===== config.mk =====
export PLATFORM = ihp-sg13g2
export DESIGN_NAME = kronos_tohost_monitor
export DESIGN_NICKNAME = d
export VERILOG_FILES = /design/src/rtl/kronos_tohost_monitor.sv
export SDC_FILE = /design/constraint.sdc
export NUM_CORES = 1
export LEC_CHECK = 0
export BUFFER_PORTS_ARGS = -buffer_cell sg13g2_buf_2
export CORE_ASPECT_RATIO = 1.4
export CORE_MARGIN = 25
export CORE_UTILIZATION = 50
export CTS_BUF_LIST = sg13g2_buf_8
export CTS_CLUSTER_DIAMETER = 100
export CTS_CLUSTER_SIZE = 8
export DETAILED_ROUTE_END_ITERATION = 8
export GPL_ROUTABILITY_DRIVEN = 0
export PLACE_DENSITY_LB_ADDON = 0.1
export SYNTH_ARGS = -nofsm -noshare
export SYNTH_HDL_FRONTEND = slang
export SYNTH_SLANG_ARGS = --single-unit

===== constraint.sdc =====
create_clock -name clk -period 1.95 [get_ports clk]
set_input_delay 0.195 -clock clk [delete_from_list [all_inputs] [get_ports clk]]
set_output_delay 0.195 -clock clk [all_outputs]
set_load 0.03 [all_outputs]

===== src/rtl/kronos_tohost_monitor.sv =====
// kronos_tohost_monitor: watches the arbitrated data bus of a test core.
// Tracks the run from the first fetch, decodes the tohost mailbox into
// PASS/FAIL, enforces a RUN-cycle budget (TIMEOUT), and folds writes into
// the signature window into a rolling checksum.
module kronos_tohost_monitor #(
  parameter logic [31:0] TOHOST_ADDR    = 32'h0000_1000,
  parameter logic [31:0] SIG_BEGIN      = 32'h0000_1800,
  parameter logic [31:0] SIG_END        = 32'h0000_2000,
  parameter logic [31:0] TIMEOUT_CYCLES = 32'd1_000_000
) (
  input  logic        clk,
  input  logic        rstz,
  input  logic        enable,
  input  logic        mem_req,
  input  logic        mem_wr_en,
  input  logic [31:0] mem_addr,
  input  logic [31:0] mem_wr_data,
  input  logic [3:0]  mem_mask,
  input  logic        instr_ack,
  output logic [2:0]  state,
  output logic        done,
  output logic        done_pulse,
  output logic [30:0] fail_code,
  output logic [31:0] cycle_count,
  output logic [31:0] fetch_count,
  output logic [15:0] sig_wr_count,
  output logic [31:0] sig_checksum,
  output logic        proto_err
);

  typedef enum logic [2:0] {
    ST_IDLE    = 3'd0,
    ST_RUN     = 3'd1,
    ST_PASS    = 3'd2,
    ST_FAIL    = 3'd3,
    ST_TIMEOUT = 3'd4
  } state_e;

  state_e      state_q, state_d;
  logic        done_q, done_d;
  logic        done_pulse_q, done_pulse_d;
  logic [30:0] fail_code_q, fail_code_d;
  logic [31:0] cycle_count_q, cycle_count_d;
  logic [31:0] fetch_count_q, fetch_count_d;
  logic [15:0] sig_wr_count_q, sig_wr_count_d;
  logic [31:0] sig_checksum_q, sig_checksum_d;
  logic        proto_err_q, proto_err_d;

  // Bus decode: only word granularity matters, byte offset is irrelevant.
  logic        wr_cycle;
  logic        tohost_word;
  logic        tohost_hit;
  logic        tohost_partial;
  logic [31:0] word_addr;
  logic        in_sig_window;
  logic        live;
  logic        sig_hit;
  logic        timeout_hit;
  logic [31:0] masked_data;
  logic        addr_lsb_unused;

  assign addr_lsb_unused = ^mem_addr[1:0];
  assign wr_cycle        = enable & mem_req & mem_wr_en;
  assign tohost_word     = (mem_addr[31:2] == TOHOST_ADDR[31:2]);
  assign tohost_hit      = wr_cycle & tohost_word & (mem_mask == 4'hF);
  assign tohost_partial  = wr_cycle & tohost_word & (mem_mask != 4'hF);
  assign word_addr       = {mem_addr[31:2], 2'b00};
  assign in_sig_window   = (word_addr >= SIG_BEGIN) && (word_addr < SIG_END);
  assign live            = (state_q == ST_IDLE) || (state_q == ST_RUN);
  assign sig_hit         = wr_cycle & in_sig_window & live;
  assign timeout_hit     = (cycle_count_q == TIMEOUT_CYCLES - 32'd1);
  assign masked_data     = mem_wr_data & {{8{mem_mask[3]}}, {8{mem_mask[2]}},
                                          {8{mem_mask[1]}}, {8{mem_mask[0]}}};

  // Next-state and next-output computation for the run monitor.
  always_comb begin
    // NOTE: every _d starts as its _q so no branch can leave it unassigned (no latch).
    state_d        = state_q;
    done_d         = done_q;
    done_pulse_d   = done_pulse_q;
    fail_code_d    = fail_code_q;
    cycle_count_d  = cycle_count_q;
    fetch_count_d  = fetch_count_q;
    sig_wr_count_d = sig_wr_count_q;
    sig_checksum_d = sig_checksum_q;
    proto_err_d    = proto_err_q;

    if (enable) begin
      case (state_q)
        ST_IDLE: begin
          if (instr_ack) begin
            state_d       = ST_RUN;
            fetch_count_d = fetch_count_q + 32'd1;
          end
        end
        ST_RUN: begin
          if (cycle_count_q != 32'hFFFF_FFFF) cycle_count_d = cycle_count_q + 32'd1;
          if (instr_ack && (fetch_count_q != 32'hFFFF_FFFF)) fetch_count_d = fetch_count_q + 32'd1;
          // Bit 0 clear is a syscall encoding and is ignored; a tohost hit beats timeout.
          if (tohost_hit && mem_wr_data[0]) begin
            fail_code_d = mem_wr_data[31:1];
            state_d     = (mem_wr_data[31:1] == 31'd0) ? ST_PASS : ST_FAIL;
          end else if (timeout_hit) begin
            state_d = ST_TIMEOUT;
          end
        end
        default: ;
      endcase

      if (sig_hit) begin
        sig_checksum_d = {sig_checksum_q[30:0], sig_checksum_q[31]} ^ masked_data;
        if (sig_wr_count_q != 16'hFFFF) sig_wr_count_d = sig_wr_count_q + 16'd1;
      end

      if (tohost_partial) proto_err_d = 1'b1;

      done_d       = state_d inside {ST_PASS, ST_FAIL, ST_TIMEOUT};
      done_pulse_d = done_d & ~done_q;
    end
  end

  // State and result registers, cleared asynchronously by rstz.
  always_ff @(posedge clk or negedge rstz) begin
    if (!rstz) begin
      state_q        <= ST_IDLE;
      done_q         <= 1'b0;
      done_pulse_q   <= 1'b0;
      fail_code_q    <= '0;
      cycle_count_q  <= '0;
      fetch_count_q  <= '0;
      sig_wr_count_q <= '0;
      sig_checksum_q <= '0;
      proto_err_q    <= 1'b0;
    end else begin
      // NOTE: non-blocking so every register samples the same pre-edge values.
      state_q        <= state_d;
      done_q         <= done_d;
      done_pulse_q   <= done_pulse_d;
      fail_code_q    <= fail_code_d;
      cycle_count_q  <= cycle_count_d;
      fetch_count_q  <= fetch_count_d;
      sig_wr_count_q <= sig_wr_count_d;
      sig_checksum_q <= sig_checksum_d;
      proto_err_q    <= proto_err_d;
    end
  end

  assign state        = state_q;
  assign done         = done_q;
  assign done_pulse   = done_pulse_q;
  assign fail_code    = fail_code_q;
  assign cycle_count  = cycle_count_q;
  assign fetch_count  = fetch_count_q;
  assign sig_wr_count = sig_wr_count_q;
  assign sig_checksum = sig_checksum_q;
  assign proto_err    = proto_err_q;

endmodule


## Yosys cells after proc, flatten, opt, wreduce, memory -nomap -nowiden

Index checks and enable logic that the tools add are counted.

| word-level totals | value |
|---|---|
| logic and storage cells | 61 |
| bits in registers | 149 |
| output and inout port bits | 149 |

| cells by class | value |
|---|---|
| bitwise gates (word level) | 11 |
| multiplexer cells | 9 |
| magnitude comparators | 2 |
| reduce and logical (&&, ||, !) cells | 14 |
| equality and inequality tests | 13 |
| add/subtract/negate cells | 3 |

Operators by type and width:

| cell | number |
|---|---|
| $add A32 B1 Y32 const B | 2 |
| $mux W32 | 2 |
| $ne A32 B32 Y1 const B | 2 |
| $pmux W32 S2 | 1 |
| $and A32 B32 Y32 | 1 |
| $eq A32 B20 Y1 const B | 1 |
| $ge A32 B13 Y1 const B | 1 |
| $lt A32 B14 Y1 const B | 1 |
| $xor A32 B32 Y32 | 1 |
| $logic_not A31 Y1 | 1 |
| $eq A30 B11 Y1 const B | 1 |
| $add A16 B1 Y16 const B | 1 |
| $ne A16 B16 Y1 const B | 1 |
| $mux W3 | 4 |
| $reduce_and A3 Y1 | 3 |
| $and A1 B1 Y1 | 8 |
| $eq A3 B2 Y1 const B | 2 |
| $pmux W3 S2 | 1 |
| $eq A4 B4 Y1 const B | 1 |
| $ne A4 B4 Y1 const B | 1 |
| $reduce_and A2 Y1 | 2 |
| $reduce_and A4 Y1 | 1 |
| $eq A3 B1 Y1 const B | 1 |
| $eq A3 B3 Y1 const B | 1 |
| other kinds (9) | 11 |

## Logic depth before layout (Yosys ltp)

Gate-level depths: netlist of run 1.

| depth | value |
|---|---|
| depth in word-level cells | 11 |
| gate-level depth with buffers | 8 |
| mapped depth without buffers | 6 |

## Worst setup path after synthesis of run 1

No wires, ideal clock.

| timing | value |
|---|---|
| path type | register -> register |
| from | register cycle_count_q[0], in the netlist cycle_count[0] |
| to | register cycle_count_q[28], in the netlist cycle_count[28] |
| setup slack | 0.496 ns |
| clock period less this slack | 1.454 ns |
| arrival | 1.327 ns |
| stages on the path, launching flop included | 8 |
| path buffers | 1 |
| path through | dfrbpq_1 > nand4_1 > nor2_2 > nand4_1 > or3_1 > buf_4 > nor4_2 > xor2_1 |

| on the way | value |
|---|---|
| cells in the longest elaborated chain, start to end | 2 |
| elaborated cells between the ends (all ways) | 3 |
| those cells by class | add/sub (1); eq/ne (1); reduce/logical (1) |

RTL lines:

| what | line | source |
|---|---|---|
| start: declaration | 43 | `logic [31:0] cycle_count_q, cycle_count_d;` |
| start signal: assignment | 140 | `cycle_count_q <= cycle_count_d;` |
| parallel branches: the longest is 2 deep, another holds $add A32 B1 Y32 | n/a |  |

Parallel ways; which one is timed is not known.
A chain may end at the register's enable or synchronous reset.

## Worst setup path after layout of run 1

| timing | value |
|---|---|
| from | register cycle_count_q[3], in the netlist cycle_count[3] |
| to | register cycle_count_q[28], in the netlist cycle_count[28] |

Same word-level chain as after synthesis.

==> results of run 1 <==
## power by group
group | switching, mW | total [mW] | internal (mW)
Combinational | 0.308 | 0.503 | 0.195
Sequential | 0.0995 | 4.39 | 4.29
Clock | 0.981 | 2.83 | 1.85
## area by class of cell
cell class / count / area (µm²) / share of cell area [%]
Clock inverter: 11 / 59.88 / 0.3710
Sequential cell: 149 / 7299 / 45.23
Inverter: 19 / 103.4 / 0.6409
Multi-Input combinational cell: 463 / 5093 / 31.56
Timing Repair Buffer: 277 / 2426 / 15.03
Clock buffer: 49 / 1156 / 7.162
## path summary, 6_finish.rpt
| kind | cells after the start | slack [ns] | endpoint |
|---|---|---|---|
| worst min register to register | 1 | 0.29 | sig_wr_count[2] |
| worst max-delay path | 6 | 0.32 | cycle_count[28] |
| worst min-delay path | 2 | 0.11 | fail_code[28] |
| worst max register to register | 6 | 0.32 | cycle_count[28] |
| max in group asynchronous | 4 | 1.12 | fail_code[14] |
| min in group asynchronous | 1 | 0.19 | sig_checksum[22] |
## synthesized netlist by cell type
library cell  number  area (µm²)
or3_1              3       38.10
and2_1            12       108.9
buf_4              4       58.06
and4_1             5       72.58
nor3_2             7       114.3
nor2b_1            3       27.22
xor2_1            50       725.8
nor2_1            56       406.4
nor4_1            25       272.2
mux2_1            31       562.5
buf_1             12       87.09
buf_2             11       99.79
a221oi_1           2       29.03
dfrbpq_1         149        7299
nand3_1           33       299.4
a21oi_1           43       390.1
a21o_1             3       38.10
o21ai_1            1       9.072
or2_1              1       9.072
nand2b_2           1       14.52
nand3b_1           2       25.40
and3_1             9       114.3
inv_1             19       103.4
nand2b_1           4       36.29
nand2_1           72       522.5
nor2_2             1       10.89
nand4_1           27       293.9
xnor2_1           54       783.8
nor4_2             2       43.55
nor3_1            16       145.2
## per-stage QoR
step	std cells	setup slack, ns	power (mW)	util, %
2_1_floorplan	658	0.4959	4.658	-
3_3_place_gp	908	0.2048	4.912	59.94
3_5_place_dp	908	0.1920	4.929	59.94
4_1_cts	968	0.3163	7.758	64.83
5_1_grt	968	0.2024	7.955	64.83
6_report	968	0.3156	7.725	64.83
## worst max-delay path, stage by stage, from the launching register on
cell and delay [ns]:
dfrbpq_1 0.23, nand4_1 0.23, nor2_2 0.17, nand4_1 0.29, or3_1 0.31, nor4_2 0.13
xor2_1 0.14
## kinds of logic after synthesis
| group | share of synthesized area (%) |
|---|---|
| and+or+nand+nor | 20.05 |
| DFF | 57.29 |
| xor gates and xnor gates | 11.85 |
| AOI/OAI and AO/OA | 3.660 |
| buffers and inverters | 2.734 |
| muxes | 4.415 |
## routing by layer
layer / track usage, % / up-vias
Metal1: - / 2993
Metal2: 24.65 / 2765
Metal3: 12.94 / 124
Metal4: 0 / 0
Metal5: 0 / -
## sequential cells by signal (all words and copies together), names as in the netlist
name	flops
fail_code	31
fetch_count	32
cycle_count	32
proto_err	1
sig_checksum	32
done_pulse	1
done	1
sig_wr_count	16
state	3
==> metrics.yaml, run 1 <==
period_share_pct: 83.81
crit_path_start_kind: "flip-flop"
io_pins: 223
die_x_um: 184.9
max_freq_mhz: 611.9
final-max-slew-violation-count: 0
clock_path_buffers: 3
antennaDiodeCount: 0
nWellTaps: 0
ys_warn_count: 1
core_area_um2: 24890
clockRootBuffer: "buf_8"
syn_avg_cell_area_um2: 19.36
status: "finished with violations"
num_vias: 5882
nNetsFinal: 1033
wl_metal2_mm: 17.42
clock-sinks: 149
timing.rr.start: "cycle_count[3]"
synth_seq_area_share_pct: 57.29
hold_violations: 0
holdBufCountCts: 0
final_cell_mix: "buf_2 (225), dfrbpq_1 (149), nand2_1 (72), nor2_1 (56), xnor2_1 (54)"
cap_violations: 0
nFillCells: 1245
dpl_cell_area_um2: 14920
synthToLayoutAreaGrowth_pct: 26.66
clk_pin_slew_worst_paths_ns: 0.03
violations: "fanout limit"
cts_buffers: 49
worstSetupPathType: "reg2reg"
drive_gt1_share_pct: 29.55
cts_resized: 0
p_leak_nw: 650.2
layout_commonest_cell: "buf_2"
drtAntennaViolNets: 0
hold_ws_ns: 0.1059
clk_latency_ns: 0.30
stdcell_area_um2: 16140
antenna_found_initial: 0
highest_layer: "Metal4"
die_y_um: 238.9
fin_skew_ns: 0.008371
tightest_slew_ns: 0.3410
setup-tns-final_ns: 0
drt_first_pass_iters: 4
placementRows: 49
cp-startpoint: "cycle_count[3]"
synth_nets: 732
critPathCaptureType: "flip-flop"
drt-total-wl_mm: 30.48
synth_seq_cells: 149
drcViolationCount: 0
grt_first_pass_wirelength_mm: 45.03
fin_crit_ns: 1.634
drv_fanout: 1
relSlewSlack_pct: 86.40
wl_per_cell_um: 31.48
hold_class: "in2reg"
wl_metal3_mm: 12.32
min_from: "mem_wr_data[29]"
htreeDepth: 5
metal4_length_um: 737
crit_required_ns: 2.12
rsz0062_at_grt: "no"
cts_tree: "done"
initial_utilization_pct: 51.18
syn_inst: 658
grt_max_degree: 17
powerDensity_nw_per_um2: 478.7
hpwl_mm: 24.58
syn_area_um2: 12740
grt_overflow: 0
ir_drop_v: 0.02728
ys_types: 30
io_buffers: 220
drtIter0Drc: 364
worst_ep_arrival_time_ns: 1.80
setup_violations: 0
via_per_inst: 6.076
grt_pass1_vias: 6012
cts_setup_buffers: 0
cp_max_fo: 6
fp.dieArea_um2: 44170
grtUsageTotal_pct: 9.101
(Power assumes the default switching activity.)
==> run 2, diff against run 1 <==
clock period = 1.64 ns   (was 1.95 ns; I/O delays follow)
==> metrics.yaml, run 2 (same netlist as run 1, synthesis figures left out) <==
num_vias: 5844  # was 5882
cpPeakStageDelay_ns: 0.31  # about the same
core_area_um2: 24890  # unchanged
setup_ws_ns: 0.06402  # was 0.3156 ns
antenna_found_initial: 0  # unchanged
clk_latency_ns: 0.30  # about the same
cts_buffers: 49  # unchanged
p_switching_mw: 1.669  # was 1.388 mW
setup-tns-final_ns: 0  # unchanged
layout_commonest_cell: "buf_2"  # unchanged
clk_pin_slew_worst_paths_ns: 0.03  # about the same
drtIter0Drc: 310  # was 364
cap_violations: 0  # unchanged
die_x_um: 184.9  # unchanged
fp.dieArea_um2: 44170  # unchanged
hold_class: "in2async"  # was in2reg
share_comb_of_total_power_pct: 6.9  # was 6.5%
fin_crit_ns: 1.576  # was 1.634 ns
nNetsFinal: 1051  # was 1033
tightest_slew_ns: 0.3273  # was 0.3410 ns
die_y_um: 238.9  # unchanged
drive_gt1_share_pct: 29.92  # was 29.55%
grt_util_metal3_pct: 13.40  # was 12.94%
crit_required_ns: 1.82  # was 2.12 ns
status: "finished with violations"  # unchanged
clock-sinks: 149  # unchanged
switching_share_pct: 18.11  # was 17.97%
drcViolationCount: 0  # unchanged
clock_path_buffers: 3  # unchanged
antennaDiodeCount: 0  # unchanged
crit_top_cell: "nand4_1"  # unchanged
grt_pass1_vias: 6059  # was 6012
fin_skew_ns: 0.007642  # was 0.008371 ns
holdBufCountCts: 0  # unchanged
grtUsageTotal_pct: 9.303  # was 9.101%
drt-total-wl_mm: 31.06  # was 30.48 mm
synthToLayoutAreaGrowth_pct: 28.30  # was 26.66%
cp_top_family: "simple AND/OR/NAND/NOR gates"  # unchanged
hpwl_mm: 24.97  # was 24.58 mm
nWellTaps: 0  # unchanged
via_per_inst: 5.927  # was 6.076
final-max-slew-violation-count: 0  # unchanged
path_buf_inv: 1  # was 0
seq_area_um2: 7299  # unchanged
multi_input_area_um2: 5104  # was 5093 µm²
gr-usage-metal2_pct: 24.87  # was 24.65%
dpl_cell_area_um2: 15090  # was 14920 µm²
io_pins: 223  # unchanged
wl_per_cell_um: 31.50  # was 31.48 µm
worstSetupPathType: "reg2reg"  # unchanged
p_leak_nw: 645.0  # was 650.2 nW
setup_violations: 0  # unchanged
p_int_mw: 7.547  # was 6.336 mW
drt_first_pass_iters: 4  # unchanged
placementRows: 49  # unchanged
crit_path_start_kind: "flip-flop"  # unchanged
ir_drop_v: 0.008649  # was 0.02728 V
nFillCells: 1215  # was 1245
initial_utilization_pct: 51.18  # unchanged
max_freq_mhz: 634.5  # was 611.9 MHz
cp_max_fo: 6  # unchanged
stdcell_area_um2: 16350  # was 16140 µm²
worst_ep_arrival_time_ns: 1.75  # was 1.80 ns
cp_slowest_cell: "or3_1"  # unchanged
grt_max_degree: 17  # unchanged
pre_cts_ws_ns: -0.01551  # was 0.1920 ns
metal4_usage_pct: 0.1096  # was 0%
power_frac_seq_pct: 56.5  # was 56.8%
hold_violations: 0  # unchanged
violations: "fanout limit"  # unchanged
cts_tree: "done"  # unchanged
drtAntennaViolNets: 0  # unchanged
clock_power_share_pct: 36.7  # about the same
final_cell_mix: "buf_2 (227), dfrbpq_1 (149), nand2_1 (72), buf_1 (62), nor2_1 (55)"  # was buf_2 (225), dfrbpq_1 (149), nand2_1 (72), nor2_1 (56), xnor2_1 (54)
relSlewSlack_pct: 86.95  # was 86.40%
grt-busiest-layer: "Metal2"  # unchanged
powerDensity_nw_per_um2: 563.8  # was 478.7 nW/µm²
clockRootBuffer: "buf_8"  # unchanged
grt_overflow: 0  # unchanged
grt_first_pass_wirelength_mm: 45.93  # was 45.03 mm
drv_fanout: 1  # unchanged
crit_chain: "nand4_1 > buf_2 > nor2_2 > nand4_1 > or3_1 > nor4_2 > xor2_1"  # was nand4_1 > nor2_2 > nand4_1 > or3_1 > nor4_2 > xor2_1
critPathCaptureType: "flip-flop"  # unchanged
period_share_pct: 96.10  # was 83.81%
io_buffers: 220  # unchanged
htreeDepth: 5  # unchanged
==> run 2: power by group through the flow <==
| stage | clock network (mW) | logic [mW] | registers [mW] |
|---|---|---|---|
| global route | 3.57 | 0.688 | 5.22 |
| global placement | 0 | 0.621 | 5.23 |
| detailed placement | 0 | 0.634 | 5.24 |
| finish | 3.38 | 0.632 | 5.20 |
| floorplan | 0 | 0.173 | 5.37 |
| CTS | 3.41 | 0.638 | 5.20 |
==> run 2: repair_timing <==
| action | CTS | global route |
|---|---|---|
| gates resized for setup | 0 | 2 |
| endpoints found under the setup margin | 0 | 9 |
| setup buffers | 0 | 4 |
==> run 2: final timing paths <==
| path | startpoint | end | slack, ns | depth (start not counted) |
|---|---|---|---|---|
| setup / recovery | cycle_count[0] | cycle_count[28] | 0.06 | 7 |
| hold / removal | rstz | cycle_count[9] | 0.06 | 1 |
| setup reg to reg | cycle_count[0] | cycle_count[28] | 0.06 | 7 |
| hold reg to reg | proto_err | proto_err | 0.29 | 1 |
| max in group asynchronous | rstz | fail_code[16] | 0.99 | 4 |
| min in group clk | mem_wr_data[18] | fail_code[17] | 0.07 | 2 |
==> run 2: through the flow <==
step                      cells  total power, mW  utilization [%]  hold WS, ns
after floorplan             658            5.539                -       0.2610
after global placement      922            5.854            60.61       0.2745
after detailed placement    922            5.877            60.61       0.2793
after CTS                   982            9.247            65.50      0.04795
after global routing        986            9.471            65.66      0.04620
final                       986            9.216            65.66      0.06301
==> run 2: layer usage <==
metal,wire (µm),up-vias,share of wire (%)
Metal2,17900,2737,58
Metal3,12520,95,40
Metal5,0,-,0
Metal4,640,0,2.1
Metal1,-,3012,-
==> run 2: layout make-up <==
cell class	count	share of cell area, %
flip-flops and latches	149	44.66
multi-input cells	463	31.22
repair buffers	295	16.05
clock buffers	49	7.071
inverters	19	0.6327
clock inverters	11	0.3663
==> run 2: worst register-to-register path, stage by stage (launching register included) <==
cell      delay (ns)
dfrbpq_1        0.23
nand4_1         0.14
buf_2           0.12
nor2_2          0.12
nand4_1         0.26
or3_1           0.31
nor4_2          0.14
xor2_1          0.13
==> run 3, diff against run 2 <==
ABC_AREA = 1   (was default)
==> metrics.yaml, run 3 <==
initial_utilization_pct: 51.27  # was 51.18%
grt_pass1_vias: 7621  # was 6059
drtIter0Drc: 546  # was 310
max_freq_mhz: 457.4  # was 634.5 MHz
yosysTopAreaCell: "dfrbpq_1"  # unchanged
setup_ws_ns: -0.5464  # was 0.06402 ns
clock_path_buffers: 3  # unchanged
yosysMostFrequentCell: "nand2_1"  # was dfrbpq_1
grt_util_metal3_pct: 14.56  # was 13.40%
hold_violations: 0  # unchanged
grt_max_degree: 17  # unchanged
cp_slowest_cell: "dfrbpq_2"  # was or3_1
ys_top_cells_by_count: "nand2_1 (174), dfrbpq_1 (149), inv_1 (67)"  # was dfrbpq_1 (149), nand2_1 (72), nor2_1 (56)
die_y_um: 246.9  # was 238.9 µm
htreeDepth: 5  # unchanged
tightest_slew_ns: 0.3005  # was 0.3273 ns
rsz0062_at_grt: "yes"
nNetsFinal: 1448  # was 1051
synth_seq_area_share_pct: 52.69  # was 57.29%
nWellTaps: 0  # unchanged
antennaDiodeCount: 0  # unchanged
clock-sinks: 149  # unchanged
hpwl_mm: 26.61  # was 24.97 mm
p_int_mw: 7.173  # was 7.547 mW
switching_share_pct: 15.87  # was 18.11%
cts_tree: "done"  # unchanged
grt-busiest-layer: "Metal2"  # unchanged
antenna_found_initial: 0  # unchanged
fin_crit_ns: 2.186  # was 1.576 ns
crit_required_ns: 1.82  # about the same
powerDensity_nw_per_um2: 436.5  # was 563.8 nW/µm²
nFillCells: 1244  # was 1215
grt_overflow: 0  # unchanged
syn_inst: 831  # was 658
cts_buffers: 49  # unchanged
p_switching_mw: 1.354  # was 1.669 mW
final_cell_mix: "buf_1 (257), buf_2 (241), nand2_1 (158), dfrbpq_1 (139), inv_1 (69)"  # was buf_2 (227), dfrbpq_1 (149), nand2_1 (72), buf_1 (62), nor2_1 (55)
clock_power_share_pct: 40.2  # was 36.7%
power_frac_seq_pct: 57.3  # was 56.5%
io_buffers: 220  # unchanged
cp_max_fo: 8  # was 6
clockRootBuffer: "buf_8"  # unchanged
drv_fanout: 1  # unchanged
period_share_pct: 133.3  # was 96.10%
layout_commonest_cell: "buf_1"  # was buf_2
metal4_usage_pct: 0.2243  # was 0.1096%
fp.dieArea_um2: 47090  # was 44170 µm²
ir_drop_v: 0.01013  # was 0.008649 V
clk_pin_slew_worst_paths_ns: 0.03  # about the same
fin_skew_ns: 0.008836  # was 0.007642 ns
hold_class: "in2reg"  # was in2async
gr-usage-metal2_pct: 26.31  # was 24.87%
die_x_um: 190.7  # was 184.9 µm
status: "finished with violations"  # unchanged
share_comb_of_total_power_pct: 2.6  # was 6.9%
crit_top_cell: "nor2_2"  # was nand4_1
ys_types: 33  # was 30
cpPeakStageDelay_ns: 0.19  # was 0.31 ns
synth_ff_type: "dfrbpq_1"  # unchanged
clk_latency_ns: 0.30  # about the same
total_power_mw: 8.527  # was 9.216 mW
final_cells: 1383  # was 986
placementRows: 51  # was 49
ys_warn_count: 1  # unchanged
worstSetupPathType: "reg2reg"  # unchanged
synthToLayoutAreaGrowth_pct: 41.04  # was 28.30%
num_vias: 7547  # was 5844
dp.cells: 1189  # was 922
worst_ep_arrival_time_ns: 2.36  # was 1.75 ns
drtAntennaViolNets: 0  # unchanged
drt-total-wl_mm: 36.63  # was 31.06 mm
dpl_cell_area_um2: 17050  # was 15090 µm²
yosys-top-cells-area: "dfrbpq_1 (53%), nand2_1 (9.1%), xor2_1 (5.2%), xnor2_1 (4.2%), o21ai_1 (3.8%)"  # was dfrbpq_1 (57%), xnor2_1 (6.2%), xor2_1 (5.7%), mux2_1 (4.4%), nand2_1 (4.1%)
drcViolationCount: 0  # unchanged
drt_first_pass_iters: 4  # unchanged
drive_gt1_share_pct: 31.09  # was 29.92%
setup_violations: 80  # was 0
synth_seq_cells: 149  # unchanged
crit_chain: "nand2_2 > nor2b_2 > nand2_2 > nor2_2 > nand2_2 > nor2b_2 > inv_2 > nor3_2 > nand4_1 > nor3_2 > nand4_1 > nor2_2 > nand2_2 > nor2_2 > inv_2 > a21oi_2 > nor2_2 > buf_8 > nor2_2 > a21oi_2"  # was nand4_1 > buf_2 > nor2_2 > nand4_1 > or3_1 > nor4_2 > xor2_1
via_per_inst: 5.457  # was 5.927
final-max-slew-violation-count: 0  # unchanged
io_pins: 223  # unchanged
syn_area_um2: 13850  # was 12740 µm²
yosysTopAreaCellShare_pct: 52.69  # was 57.29%
violations: "fanout limit, setup timing"  # was fanout limit
grt_first_pass_wirelength_mm: 53.81  # was 45.93 mm
synth_nets: 905  # was 732
grtUsageTotal_pct: 9.960  # was 9.303%
reg2reg_setup_slack_ns: -0.55  # was 0.06 ns
wl_per_cell_um: 26.49  # was 31.50 µm
crit_path_start_kind: "flip-flop"  # unchanged
relSlewSlack_pct: 88.02  # was 86.95%
p_leak_nw: 605.9  # was 645.0 nW
syn_avg_cell_area_um2: 16.67  # was 19.36 µm²
cap_violations: 0  # unchanged
critPathCaptureType: "flip-flop"  # unchanged
core_area_um2: 27020  # was 24890 µm²
stdcell_area_um2: 19540  # was 16350 µm²
## run 3: cell count changes in the layout (fill, tap and decap cells not counted), sizes merged, moves of 6 or more
cell / previous run / this run
inv: 30 / 82
mux2: 31 / 20
a21oi: 43 / 27
nand2: 72 / 184
and2: 12 / 4
nor4: 27 / 19
nand3: 33 / 55
nor2b: 3 / 13
buf: 344 / 573
o21ai: 1 / 58
nor2: 57 / 46
nand2b: 5 / 11
xnor2: 54 / 40
## run 3: cells by family after synthesis
kind of cell | synth area share, %
DFF | 52.69
buffers and inverters | 5.724
and+or+nand+nor | 23.85
xor gates and xnor gates | 9.430
muxes | 2.620
AOI/OAI and AO/OA | 5.684
## run 3: worst max-delay path, delay by kind of cell (launching register included)
family                 cells  cell delay, ns
flip-flops                 1            0.19
buffers and inverters      3            0.20
AO/OA/AOI/OAI              2            0.19
AND/OR/NAND/NOR           15            1.46
## run 3: worst paths after layout
path / startpoint / end / cells after the start
worst max-delay path: fetch_count[0] / fetch_count[25] / 20
worst min-delay path: mem_wr_data[4] / fail_code[3] / 3
worst max register to register: fetch_count[0] / fetch_count[25] / 20
worst min register to register: done / done_pulse / 1
max in group asynchronous: rstz / fail_code[24] / 3
min in group asynchronous: rstz / cycle_count[1] / 1
## run 3: through the flow
stage / TNS [ns] / hold WS [ns] / util (%) / setup WS (ns)
3_5_place_dp: -25.67 / 0.2798 / 63.10 / -0.4295
6_report: -34.51 / 0.06621 / 72.31 / -0.5464
4_1_cts: -23.07 / 0.03945 / 71.29 / -0.3948
3_3_place_gp: -21.16 / 0.2744 / 63.10 / -0.4086
2_1_floorplan: -33.80 / 0.2378 / - / -0.5616
5_1_grt: -49.78 / 0.03254 / 72.31 / -0.7695
## run 3: what timing repair did
item	in CTS	in global routing
setup buffers	128	45
hold buffers	0	0
resized for setup	33	33
endpoints found under the setup margin	77	82
pin swaps	21	37
## run 3: area by class of cell
cell class,instances,area [µm²],area share (%)
timing repair buffer,524,4538,23.23
multi-input combinational,579,6053,30.98
clock inverter,11,59.88,0.3065
sequential,149,7317,37.45
inverter,71,413.7,2.117
clock buffer,49,1156,5.916
## run 3: power groups by stage
stage	clock network (mW)	registers (mW)	logic, mW
final	3.42	4.88	0.219
after global routing	3.62	4.88	0.239
after CTS	3.42	4.88	0.217
after detailed placement	0	4.93	0.216
after global placement	0	4.93	0.215
after floorplan	0	4.93	0.0560
## run 3: routing by layer
| layer | wire length (µm) | part of all wire (%) |
|---|---|---|
| Metal2 | 20620 | 56 |
| Metal3 | 14850 | 41 |
| Metal4 | 1154 | 3.2 |
| Metal5 | 0 | 0 |
